$ cat config.mk
export PLATFORM = ihp-sg13g2
export DESIGN_NAME = updown_count_tracker_flat
export DESIGN_NICKNAME = d
export VERILOG_FILES = /design/src/rtl/updown_count_tracker_pkg.sv /design/src/rtl/updown_count_tracker_if.sv /design/src/rtl/updown_count_tracker_step_classifier.sv /design/src/rtl/updown_count_tracker.sv /design/src/flat_wrapper.sv
export SDC_FILE = /design/constraint.sdc
export NUM_CORES = 1
export LEC_CHECK = 0
export BUFFER_PORTS_ARGS = -buffer_cell sg13g2_buf_2
export CORE_ASPECT_RATIO = 0.8
export CORE_UTILIZATION = 31
export DETAILED_ROUTE_END_ITERATION = 8
export GPL_TIMING_DRIVEN = 1
export PLACE_DENSITY = 0.61
export SETUP_SLACK_MARGIN = 0.1
export SLEW_MARGIN = 20
export SYNTH_ARGS = -nofsm -noshare
export SYNTH_HDL_FRONTEND = slang
export SYNTH_SLANG_ARGS = --single-unit
$ cat constraint.sdc
create_clock -name clk -period 3 [get_ports clk]
set_input_delay 0.6 -clock clk [delete_from_list [all_inputs] [get_ports clk]]
set_output_delay 0.6 -clock clk [all_outputs]
set_load 0.02 [all_outputs]
$ cat src/rtl/updown_count_tracker_pkg.sv
// updown_count_tracker_pkg: shared state encoding, direction and step-delta constants
package updown_count_tracker_pkg;
  typedef enum logic [1:0] {SYNC = 2'd0, TRACK = 2'd1, LOST = 2'd2} state_t;
  localparam logic DIR_UP = 1'b1;
  localparam logic DIR_DN = 1'b0;
  localparam logic [1:0] STEP_UP = 2'd1;
  localparam logic [1:0] STEP_DN = 2'd3;
endpackage

$ cat src/rtl/updown_count_tracker_if.sv
// updown_count_tracker_if: counter-side signals and tracker results between counter monitor and consumer
interface updown_count_tracker_if #(
  parameter int POS_W = 8,
  parameter int ERR_W = 4
);
  logic [1:0] cnt_q;
  logic up_down;
  logic [POS_W-1:0] pos;
  logic wrap_up;
  logic wrap_dn;
  logic step_err;
  logic [ERR_W-1:0] err_cnt;
  logic locked;
  modport master(output cnt_q, up_down, input pos, wrap_up, wrap_dn, step_err, err_cnt, locked);
  modport slave(input cnt_q, up_down, output pos, wrap_up, wrap_dn, step_err, err_cnt, locked);
endinterface

$ cat src/rtl/updown_count_tracker_step_classifier.sv
// step_classifier: judges one counter step against the direction it was commanded with
module step_classifier
  import updown_count_tracker_pkg::*;
(
  input  logic [1:0] prev,
  input  logic [1:0] cnt_q,
  input  logic       dir_d,
  output logic       good,
  output logic       wrap_up,
  output logic       wrap_dn
);
  logic [1:0] delta;
  // delta is modulo 4, so a down step reads as 3
  always_comb begin
    delta   = cnt_q - prev;
    good    = (dir_d == DIR_UP) ? (delta == STEP_UP) : (delta == STEP_DN);
    wrap_up = good && dir_d == DIR_UP && prev == 2'd3 && cnt_q == 2'd0;
    wrap_dn = good && dir_d == DIR_DN && prev == 2'd0 && cnt_q == 2'd3;
  end
endmodule

$ cat src/rtl/updown_count_tracker.sv
// updown_count_tracker: checks JK up/down counter steps and extends them into a signed position (err_cnt enabled by TRACKER_ERR_CNT_EN)
module updown_count_tracker
  import updown_count_tracker_pkg::*;
#(
  parameter int POS_W     = 8,
  parameter int ERR_W     = 4,
  parameter int ERR_LIMIT = 2,
  parameter int RELOCK_N  = 4
) (
  input logic clk,
  input logic rst,
  updown_count_tracker_if.slave bus
);
  localparam int BW = $clog2(ERR_LIMIT + 1);
  localparam int GW = $clog2(RELOCK_N + 1);
  state_t state, next_state;
  logic [1:0] prev;
  logic dir_d;
  logic good, cls_wrap_up, cls_wrap_dn, chk, bad;
  logic [BW-1:0] bad_run;
  logic [GW-1:0] good_run;
  logic [POS_W-1:0] pos_r;
  logic wrap_up_r, wrap_dn_r, step_err_r;

  step_classifier u_cls (
    .prev   (prev),
    .cnt_q  (bus.cnt_q),
    .dir_d  (dir_d),
    .good   (good),
    .wrap_up(cls_wrap_up),
    .wrap_dn(cls_wrap_dn)
  );

  // lock state register
  always_ff @(posedge clk or posedge rst)
    if (rst) state <= SYNC;
    else state <= next_state;

  // SYNC primes once; TRACK drops after ERR_LIMIT bad steps; LOST relocks after RELOCK_N good steps
  always_comb begin
    chk = state == TRACK || state == LOST;
    bad = chk && !good;
    next_state = state == SYNC  ? TRACK :
                 state == TRACK ? ((bad && bad_run == BW'(ERR_LIMIT - 1)) ? LOST : TRACK) :
                 state == LOST  ? ((good && good_run == GW'(RELOCK_N - 1)) ? TRACK : LOST) :
                 SYNC;
  end

  // step history, position, event pulses and run counters
  always_ff @(posedge clk or posedge rst)
    if (rst) begin
      prev       <= '0;
      dir_d      <= 1'b0;
      pos_r      <= '0;
      wrap_up_r  <= 1'b0;
      wrap_dn_r  <= 1'b0;
      step_err_r <= 1'b0;
      bad_run    <= '0;
      good_run   <= '0;
    end else begin
      prev       <= bus.cnt_q;
      dir_d      <= bus.up_down;
      wrap_up_r  <= state == TRACK && cls_wrap_up;
      wrap_dn_r  <= state == TRACK && cls_wrap_dn;
      step_err_r <= bad;
      if (state == TRACK && good) pos_r <= (dir_d == DIR_UP) ? pos_r + POS_W'(1) : pos_r - POS_W'(1);
      bad_run    <= (state == TRACK && bad && next_state == TRACK) ? bad_run + BW'(1) : '0;
      good_run   <= (state == LOST && good && next_state == LOST) ? good_run + GW'(1) : '0;
    end

`ifdef TRACKER_ERR_CNT_EN
  logic [ERR_W-1:0] err_q;
  // saturating count of every illegal step seen outside SYNC
  always_ff @(posedge clk or posedge rst)
    if (rst) err_q <= '0;
    else if (bad && err_q != '1) err_q <= err_q + ERR_W'(1);
  assign bus.err_cnt = err_q;
`else
  assign bus.err_cnt = ERR_W'(0);
`endif

  assign bus.pos      = pos_r;
  assign bus.wrap_up  = wrap_up_r;
  assign bus.wrap_dn  = wrap_dn_r;
  assign bus.step_err = step_err_r;
  assign bus.locked   = state == TRACK;
endmodule
$ cat src/flat_wrapper.sv
// flat-port wrapper written by rule: the top's interface ports become plain ports
module updown_count_tracker_flat import updown_count_tracker_pkg::*;
#(
  parameter int POS_W     = 8,
  parameter int ERR_W     = 4,
  parameter int ERR_LIMIT = 2,
  parameter int RELOCK_N  = 4
)
  (clk, rst, bus_cnt_q, bus_up_down, bus_pos, bus_wrap_up, bus_wrap_dn, bus_step_err, bus_err_cnt, bus_locked);
  updown_count_tracker_if #(.POS_W(POS_W), .ERR_W(ERR_W)) bus_i ();
  input logic clk;
  input logic rst;
  input wire logic [$bits(bus_i.cnt_q)-1:0] bus_cnt_q;
  input wire logic [$bits(bus_i.up_down)-1:0] bus_up_down;
  output wire logic [$bits(bus_i.pos)-1:0] bus_pos;
  output wire logic [$bits(bus_i.wrap_up)-1:0] bus_wrap_up;
  output wire logic [$bits(bus_i.wrap_dn)-1:0] bus_wrap_dn;
  output wire logic [$bits(bus_i.step_err)-1:0] bus_step_err;
  output wire logic [$bits(bus_i.err_cnt)-1:0] bus_err_cnt;
  output wire logic [$bits(bus_i.locked)-1:0] bus_locked;
  assign bus_i.cnt_q = bus_cnt_q;
  assign bus_i.up_down = bus_up_down;
  assign bus_pos = bus_i.pos;
  assign bus_wrap_up = bus_i.wrap_up;
  assign bus_wrap_dn = bus_i.wrap_dn;
  assign bus_step_err = bus_i.step_err;
  assign bus_err_cnt = bus_i.err_cnt;
  assign bus_locked = bus_i.locked;
  updown_count_tracker #(.POS_W(POS_W), .ERR_W(ERR_W), .ERR_LIMIT(ERR_LIMIT), .RELOCK_N(RELOCK_N)) u_core (.clk(clk), .rst(rst), .bus(bus_i));
endmodule
==> flow_summary.yaml, run 1 <==
run_status:
  status: "finished clean"
worst_setup_path:
  cp-end-kind: "output pin"
  reg2regPathDepth: 6
  reg2reg_from: "u_core.prev[1]"
  crit_path_end: "bus_locked"
  crit_type: "flop to output pin"
  r2r_slack_ns: 1.80
  r2r_end: "u_core.state[1]"
  cp.required_ns: 2.40
  start_kind: "flop"
  crit_arrival_ns: 0.88
  cp_max_fo: 6
  startpoint: "u_core.state[0]"
cells_and_area:
  final_cell_mix: "dfrbpq_1, buf_2, xnor2_1, inv_1"
  drive_above_1_share_pct: 22.6
  multi_input_area_um2: 724
  regArea_um2: 1030
  final_common_cell: "dfrbpq_1"
  nets: 128
  area_growth_pct: 11.1
  diodes: 0
  nFillCells: 375
global_routing:
  grt_pass1_wl_um: 4460
  grt_overflow: 0
  grt_max_degree: 9
  grtUsageTotal_pct: 3.35
  antenna_found_initial: 0
  grt_pass1_vias: 682
power:
  powerDensity_nw_per_um2: 435
  p_leak_nw: 247
  power_uw: 904
  ir_drop_uv: 1020
clock_tree:
  clk_latency_ns: 0.19
  numCtsBuffers: 5
  cts_repair_resize_count: 0
  root_buffer: "buf_4"
  cts_tree: "built"
  clockBufferDepth: 2
  clock_sinks: 21
  clk_pin_slew_worst_paths_ns: 0.04
  htree_num_levels: 2
  postCtsSetupBuffers: 0
  postCtsHoldBufs: 0
logic_synthesis:
  yosysWarnings: 1
  avgSynthCellArea_um2: 19.1
  synth_comb_area_leader: "simple AND/OR/NAND/NOR gates"
  synth-seq-cells: 21
  synth_top_area_share_pct: 54.9
  synth.distinct_cells: 29
  yosysSeqAreaShare_pct: 54.9
  synth_ff_type: "dfrbpq_1"
  syn-cell-area_um2: 1870
  synth_top_cell_by_area: "dfrbpq_1"
  synth-compound-area-share_pct: 4.07
  syn_inst: 98
  synthXorXnorAreaFrac_pct: 9.30
  yosys-top-cells-area: "dfrbpq_1, xnor2_1, mux2_2, nand2b_1, nor3_1"
  synth-simple-area-share_pct: 22.1
  synth.area.mux_share_pct: 3.20
detailed_routing:
  wl_per_cell_um: 23.1
  route.detailed.drc: 0
  drt.antenna.violating_nets: 0
  drt-total-wl_um: 2860
  drt_iter0_drc: 17
  first_pass_iters: 4
  vias: 675
  vias_per_cell: 5.44
floorplan:
  nWellTaps: 0
  dieArea_um2: 12700
  initial_core_util_pct: 31.9
  die_w_um: 122
  fp.coreArea_um2: 5880
  ios: 21
  die_y_um: 105
  rows: 18
timing:
  skew_ns: 0.00263
  setup_violations: 0
  min_period_ns: 1.48
  worst_slack_ns: 1.52
  relSlewSlack_pct: 89.3
  drv_fanout: 0
  hold_viol_final: 0
  finalCritPeriodShare_pct: 49.3
  rsz0062_at_grt: "false"
  fin_tns_setup_ns: 0
  worst_pin_slew_ns: 0.269
  clock.fmax_mhz: 676
  maxSlewViolCount: 0
place:
  place_hpwl_um: 2250
  gp_congestion: 0.467
  io_buffers: 16
  pre_cts_ws_ns: 1.33
run:
  max_cap_violations: 0
hold_path:
  hold_path.class: "flop to flop"
## through the flow
stage	hold slack, ns	cells	cell area (µm²)	util, %
6_report	0.269	124	2080	35.4
3_3_place_gp	0.259	116	1990	33.9
2_1_floorplan	0.249	101	1890	-
5_1_grt	0.287	124	2080	35.4
4_1_cts	0.273	124	2080	35.4
3_5_place_dp	0.260	116	1990	33.9
## Yosys cell counts, drive strengths merged (4+ instances only)
cell	number
xnor2	9
buf	7
dfrbpq	21
nand3	4
inv	4
nor3	7
a21oi	4
nand2	4
nor2	5
nand2b	6
## state kept, by name (all words and copies together) (netlist names)
signal and count:
u_core.bus.wrap_up 1, u_core.state 2, u_core.bus.wrap_dn 1, u_core.prev 2
u_core.good_run 3, u_core.bus.step_err 1, u_core.bus.pos 8, u_core.bad_run 2
u_core.dir_d 1
## worst min path at each step
stage / from / end / slack (ns) / depth (start not counted)
after floorplan: u_core.bad_run[0] / u_core.bad_run[0] / 0.25 / 1
after global placement: u_core.good_run[2] / u_core.good_run[2] / 0.26 / 2
after detailed placement: u_core.bad_run[0] / u_core.bad_run[0] / 0.26 / 1
after CTS: u_core.good_run[2] / u_core.good_run[2] / 0.27 / 2
after global routing: u_core.good_run[2] / u_core.good_run[2] / 0.29 / 2
final: u_core.good_run[2] / u_core.good_run[2] / 0.27 / 2
## critical path: stages (launching register included)
cell and delay (ns):
dfrbpq_1 0.21, nand2b_1 0.18, inv_1 0.16, buf_2 0.14
## per-layer routing
layer	track usage, %	wire length, µm
Metal4	0	2
Metal3	5.03	1200
Metal2	8.78	1660
Metal5	0	0
## power by group
| part | switching, mW | internal [mW] | total (mW) |
|---|---|---|---|
| clock network | 0.0647 | 0.0644 | 0.129 |
| registers | 0.0537 | 0.488 | 0.541 |
| logic | 0.128 | 0.106 | 0.234 |
| total | 0.246 | 0.658 | 0.904 |
## final cells by class
class	count	area share, %
Multi-Input combinational cell	65	34.8
Clock buffer	5	3.49
Tie cell	4	1.39
Timing Repair Buffer	22	9.07
Sequential cell	21	49.4
Inverter	4	1.05
Clock inverter	3	0.785
## kinds of logic after synthesis
| family | after synthesis |
|---|---|
| buffers and inverters | 11 |
| AND/OR/NAND/NOR | 42 |
| XOR/XNOR | 12 |
| flip-flops | 21 |
| other | 1 |
| AO/OA/AOI/OAI | 8 |
| multiplexers | 3 |
No activity file was read; power rests on OpenSTA's default activity.
==> run 2, diff against run 1 <==
- clock period: 3 -> 1.4 ns (I/O delays scaled with it)
==> run 2 against run 1 <==
Sequential cell count stayed put; first-iteration DRC count grew 140%; utilization is 0.062 points lower; highest routed layer unchanged; cell area down 0.17%; sequential power grew 110%; clock power grew 110%; non-clock buffer count is 1 lower.
==> flow_summary.yaml, run 2 (synthesized netlist as in run 1, its figures left out) <==
run_status:
  status: "finished clean"
floorplan:
  nWellTaps: 0
  die_y_um: 105
  fp.coreArea_um2: 5880
  ios: 21
  die_w_um: 122
  dieArea_um2: 12700
  initial_core_util_pct: 31.9
  rows: 18
worst_setup_path:
  start_kind: "flop"
  crit_type: "flop to flop"
  cp_max_fo: 7
  cp-end-kind: "flop"
  cp.required_ns: 1.47
  crit_arrival_ns: 1.21
  reg2regPathDepth: 5
detailed_routing:
  drt.antenna.violating_nets: 0
  drt_iter0_drc: 41
  route.detailed.drc: 0
  drt-total-wl_um: 2850
  vias: 694
  wl_per_cell_um: 23.1
  first_pass_iters: 4
  vias_per_cell: 5.64
power:
  powerDensity_nw_per_um2: 929
  p_leak_nw: 245
  ir_drop_uv: 3930
clock_tree:
  clk_latency_ns: 0.19
  postCtsSetupBuffers: 0
  clock_sinks: 21
  clk_pin_slew_worst_paths_ns: 0.04
  numCtsBuffers: 5
  postCtsHoldBufs: 0
  clockBufferDepth: 2
  cts_repair_resize_count: 0
  root_buffer: "buf_4"
  cts_tree: "built"
  htree_num_levels: 2
hold_path:
  min_path_cells: 1
  hold_path.class: "input port to flop"
cells_and_area:
  stdcell_count: 123
  diodes: 0
  fin_util_pct: 35.3
  fin_area_um2: 2080
  largest_reg_flops: 8
  drive_above_1_share_pct: 24.4
  final_cell_mix: "dfrbpq_1, buf_2, xnor2_1, inv_1"
  final_common_cell: "dfrbpq_1"
  nets: 127
  area_growth_pct: 10.9
run:
  max_cap_violations: 0
timing:
  finalCritPeriodShare_pct: 81.1
  skew_ns: 0.00476
  worst_pin_slew_ns: 0.271
  drv_fanout: 0
  hold_viol_final: 0
  worst_hold_slack_ns: 0.179
  min_period_ns: 1.14
  rsz0062_at_grt: "false"
  clock.fmax_mhz: 881
  relSlewSlack_pct: 89.2
  fin_tns_setup_ns: 0
  maxSlewViolCount: 0
  setup_violations: 0
global_routing:
  grt_pass1_vias: 690
  grt_max_degree: 9
  grt_pass1_wl_um: 4460
  antenna_found_initial: 0
  grt_overflow: 0
  grtUsageTotal_pct: 3.24
place:
  io_buffers: 16
  postPlaceCellArea_um2: 1990
  gp_congestion: 0.467
  placed_cells: 115
  place_hpwl_um: 2160
run 2: path summary, 6_finish.rpt:
| check | start | endpoint | slack, ns |
|---|---|---|---|
| max | u_core.bus.pos[0] | u_core.bus.pos[4] | 0.26 |
| min | bus_up_down | u_core.dir_d | 0.18 |
| max reg2reg | u_core.bus.pos[0] | u_core.bus.pos[4] | 0.26 |
| min reg2reg | u_core.bad_run[0] | u_core.bad_run[0] | 0.27 |
| max in group asynchronous | rst | u_core.bus.wrap_up | 0.69 |
| min in group asynchronous | rst | u_core.bus.step_err | 0.44 |
run 2: through the flow:
stage                     power, mW  setup WS (ns)
after floorplan                1.51          0.330
after global placement         1.66          0.163
after detailed placement       1.68          0.124
after CTS                      1.96          0.244
after global routing           2.04          0.185
final                          1.93          0.265
run 2: worst max-delay path, cell delays in order, from the launching register on:
cell and delay [ns]:
dfrbpq_1 0.24, or2_2 0.17, nor3_1 0.23, mux2_2 0.18
nand3_1 0.09, xnor2_1 0.10
run 2: area by class of cell:
class                   instances  area, µm²
inverters                       4       21.8
repair buffers                 21        185
multi-input cells              65        724
clock inverters                 3       16.3
fillers                       383       3800
clock buffers                   5       72.6
tie cells                       4       29.0
flip-flops and latches         21       1030
run 2: power by group:
group	total, mW	switching (mW)	internal (mW)
registers	1.16	0.116	1.05
logic	0.497	0.270	0.227
clock network	0.272	0.133	0.138
total	1.93	0.519	1.41
run 2: layer usage:
metal	vias to the layer above	track usage [%]	wire, µm
Metal1	385	-	-
Metal2	300	8.78	1670
Metal3	9	4.63	1150
Metal4	0	0	28
Metal5	-	0	0
==> run 3, diff against run 2 <==
- clock period: 1.4 -> 1.1 ns (I/O delays scaled with it)
==> run 3 against run 2 <==
Sequential share of layout area is 4.1 points lower; non-clock buffer count grew 10; global-route usage rose by 0.47 points; critical endpoint is now u_core.state[0]; largest cell class unchanged; largest power group unchanged; highest routed layer unchanged.
==> flow_summary.yaml, run 3 (synthesized netlist as in run 1, its figures left out) <==
global_routing:
  grt_pass1_vias: 833
  grtUsageTotal_pct: 3.71
  use_metal4_pct: 0
  grtUsagemetal3_pct: 5.81
  grt_busiest_layer: "Metal2"
  grt_pass1_wl_um: 5100
  grt_max_degree: 9
  gr-usage-metal2_pct: 9.40
  grt_overflow: 0
  antenna_found_initial: 0
worst_setup_path:
  path_buf_inv: 1
  crit_chain: "xnor2_1 > xnor2_1 > mux2_2 > buf_8 > nor4_2 > o21ai_1"
  crit_path_top_delay_cell: "mux2_2"
  start_kind: "flop"
  path_common_cell: "xnor2_1"
  crit_arrival_ns: 1.14
  cp_max_fo: 6
  reg2reg_from: "u_core.prev[1]"
  reg2regPathDepth: 6
  crit_type: "flop to flop"
  crit_path_end: "u_core.state[0]"
  cp.required_ns: 1.17
  r2r_slack_ns: 0.03
  crit_cells: 6
  critPathTopFamily: "multiplexers"
  startpoint: "u_core.prev[1]"
  cp-end-kind: "flop"
  cpPeakStageDelay_ns: 0.27
  r2r_end: "u_core.state[0]"
cells_and_area:
  regArea_um2: 1040
  fin_util_pct: 38.8
  fin_area_um2: 2280
  largest_reg_flops: 8
  drive_above_1_share_pct: 38.3
  nFillCells: 369
  final_cell_mix: "buf_2, dfrbpq_1, xnor2_1, buf_1, inv_1"
  area_growth_pct: 21.9
  final_common_cell: "buf_2"
  nets: 137
  multi_input_area_um2: 797
  diodes: 0
timing:
  rsz0062_at_grt: "true"
  fin_tns_setup_ns: 0
  skew_ns: 0.00221
  drv_fanout: 0
  setup_violations: 0
  finalCritPeriodShare_pct: 96.9
  min_period_ns: 1.07
  hold_viol_final: 0
  worst_pin_slew_ns: 0.171
  relSlewSlack_pct: 93.2
  maxSlewViolCount: 0
  clock.fmax_mhz: 938
power:
  pwr-share-seq_pct: 56.9
  p_leak_nw: 237
  ir_drop_uv: 3910
  p_int_mw: 1.88
  switchingPower_uw: 707
  p_clk_share_pct: 13.3
  powerDensity_nw_per_um2: 1130
  comb_power_share_pct: 29.8
  swShare_pct: 27.4
detailed_routing:
  route.detailed.drc: 0
  vias_per_cell: 5.62
  vias: 747
  wl_per_cell_um: 22.6
  dr_wl_metal3_um: 1370
  first_pass_iters: 5
  drt.antenna.violating_nets: 0
  drt-metal2-wl_um: 1550
  drt-total-wl_um: 3000
  route.metal4.wl_um: 86
  drt_iter0_drc: 41
clock_tree:
  root_buffer: "buf_4"
  htree_num_levels: 2
  numCtsBuffers: 5
  clk_pin_slew_worst_paths_ns: 0.04
  clockBufferDepth: 2
  postCtsHoldBufs: 0
  clock_sinks: 21
  clk_latency_ns: 0.19
  cts_tree: "built"
floorplan:
  initial_core_util_pct: 31.9
  rows: 18
  nWellTaps: 0
  fp.coreArea_um2: 5880
  ios: 21
  die_w_um: 122
  die_y_um: 105
  dieArea_um2: 12700
place:
  gp_congestion: 0.467
  postPlaceCellArea_um2: 2040
  place_hpwl_um: 2160
  io_buffers: 16
hold_path:
  hold_path.class: "input port to flop"
run:
  max_cap_violations: 0
run_status:
  status: "finished clean"
## run 3: cell types whose count changed in the layout (fill, tap and decap cells not counted), moves of 3 or more
cell | previous run | this run
buf_1 | 3 | 9
dfrbpq_1 | 21 | 17
dfrbpq_2 | 0 | 4
nor3_1 | 6 | 2
nor3_2 | 1 | 5
buf_8 | 0 | 3
## run 3: repair_timing
item	in CTS	in global routing
pin swaps	0	8
setup buffers	5	1
setup endpoints to repair	15	16
resized for setup	8	9
## run 3: worst min-delay path by stage
stage	startpoint	end	slack, ns	cells after the start
2_1_floorplan	u_core.bad_run[0]	u_core.bad_run[0]	0.25	1
4_1_cts	bus_up_down	u_core.dir_d	0.11	1
5_1_grt	bus_up_down	u_core.dir_d	0.1	1
3_5_place_dp	u_core.bad_run[0]	u_core.bad_run[0]	0.26	1
3_3_place_gp	u_core.good_run[2]	u_core.good_run[2]	0.26	2
6_report	bus_up_down	u_core.dir_d	0.11	1
## run 3: routing by layer
layer / up-vias / share of wire [%]
Metal3: 13 / 46
Metal1: 407 / -
Metal2: 327 / 52
Metal5: - / 0
Metal4: 0 / 2.9
## run 3: power groups by stage
stage	registers [mW]	clock network, mW	logic [mW]
after floorplan	1.56	0	0.376
after global placement	1.49	0	0.676
after detailed placement	1.49	0	0.678
after CTS	1.47	0.357	0.737
after global routing	1.50	0.388	0.860
final	1.47	0.345	0.770
## run 3: area by class of cell
cell class | instances | share of cell area (%)
clock buffer | 5 | 3.18
clock inverter | 3 | 0.715
inverter | 4 | 1.03
multi-input combinational | 65 | 34.9
sequential | 21 | 45.4
tie | 4 | 1.27
timing repair buffer | 31 | 13.5
## run 3: through the flow
stage	total power, mW	hold WS, ns	worst slack, ns	instances
final	2.58	0.114	0.0339	133
after global routing	2.75	0.0974	-0.0218	133
after CTS	2.56	0.106	0.0546	132
after detailed placement	2.17	0.260	-0.0570	119
after global placement	2.16	0.258	-0.0274	119
after floorplan	1.94	0.249	0.0905	101
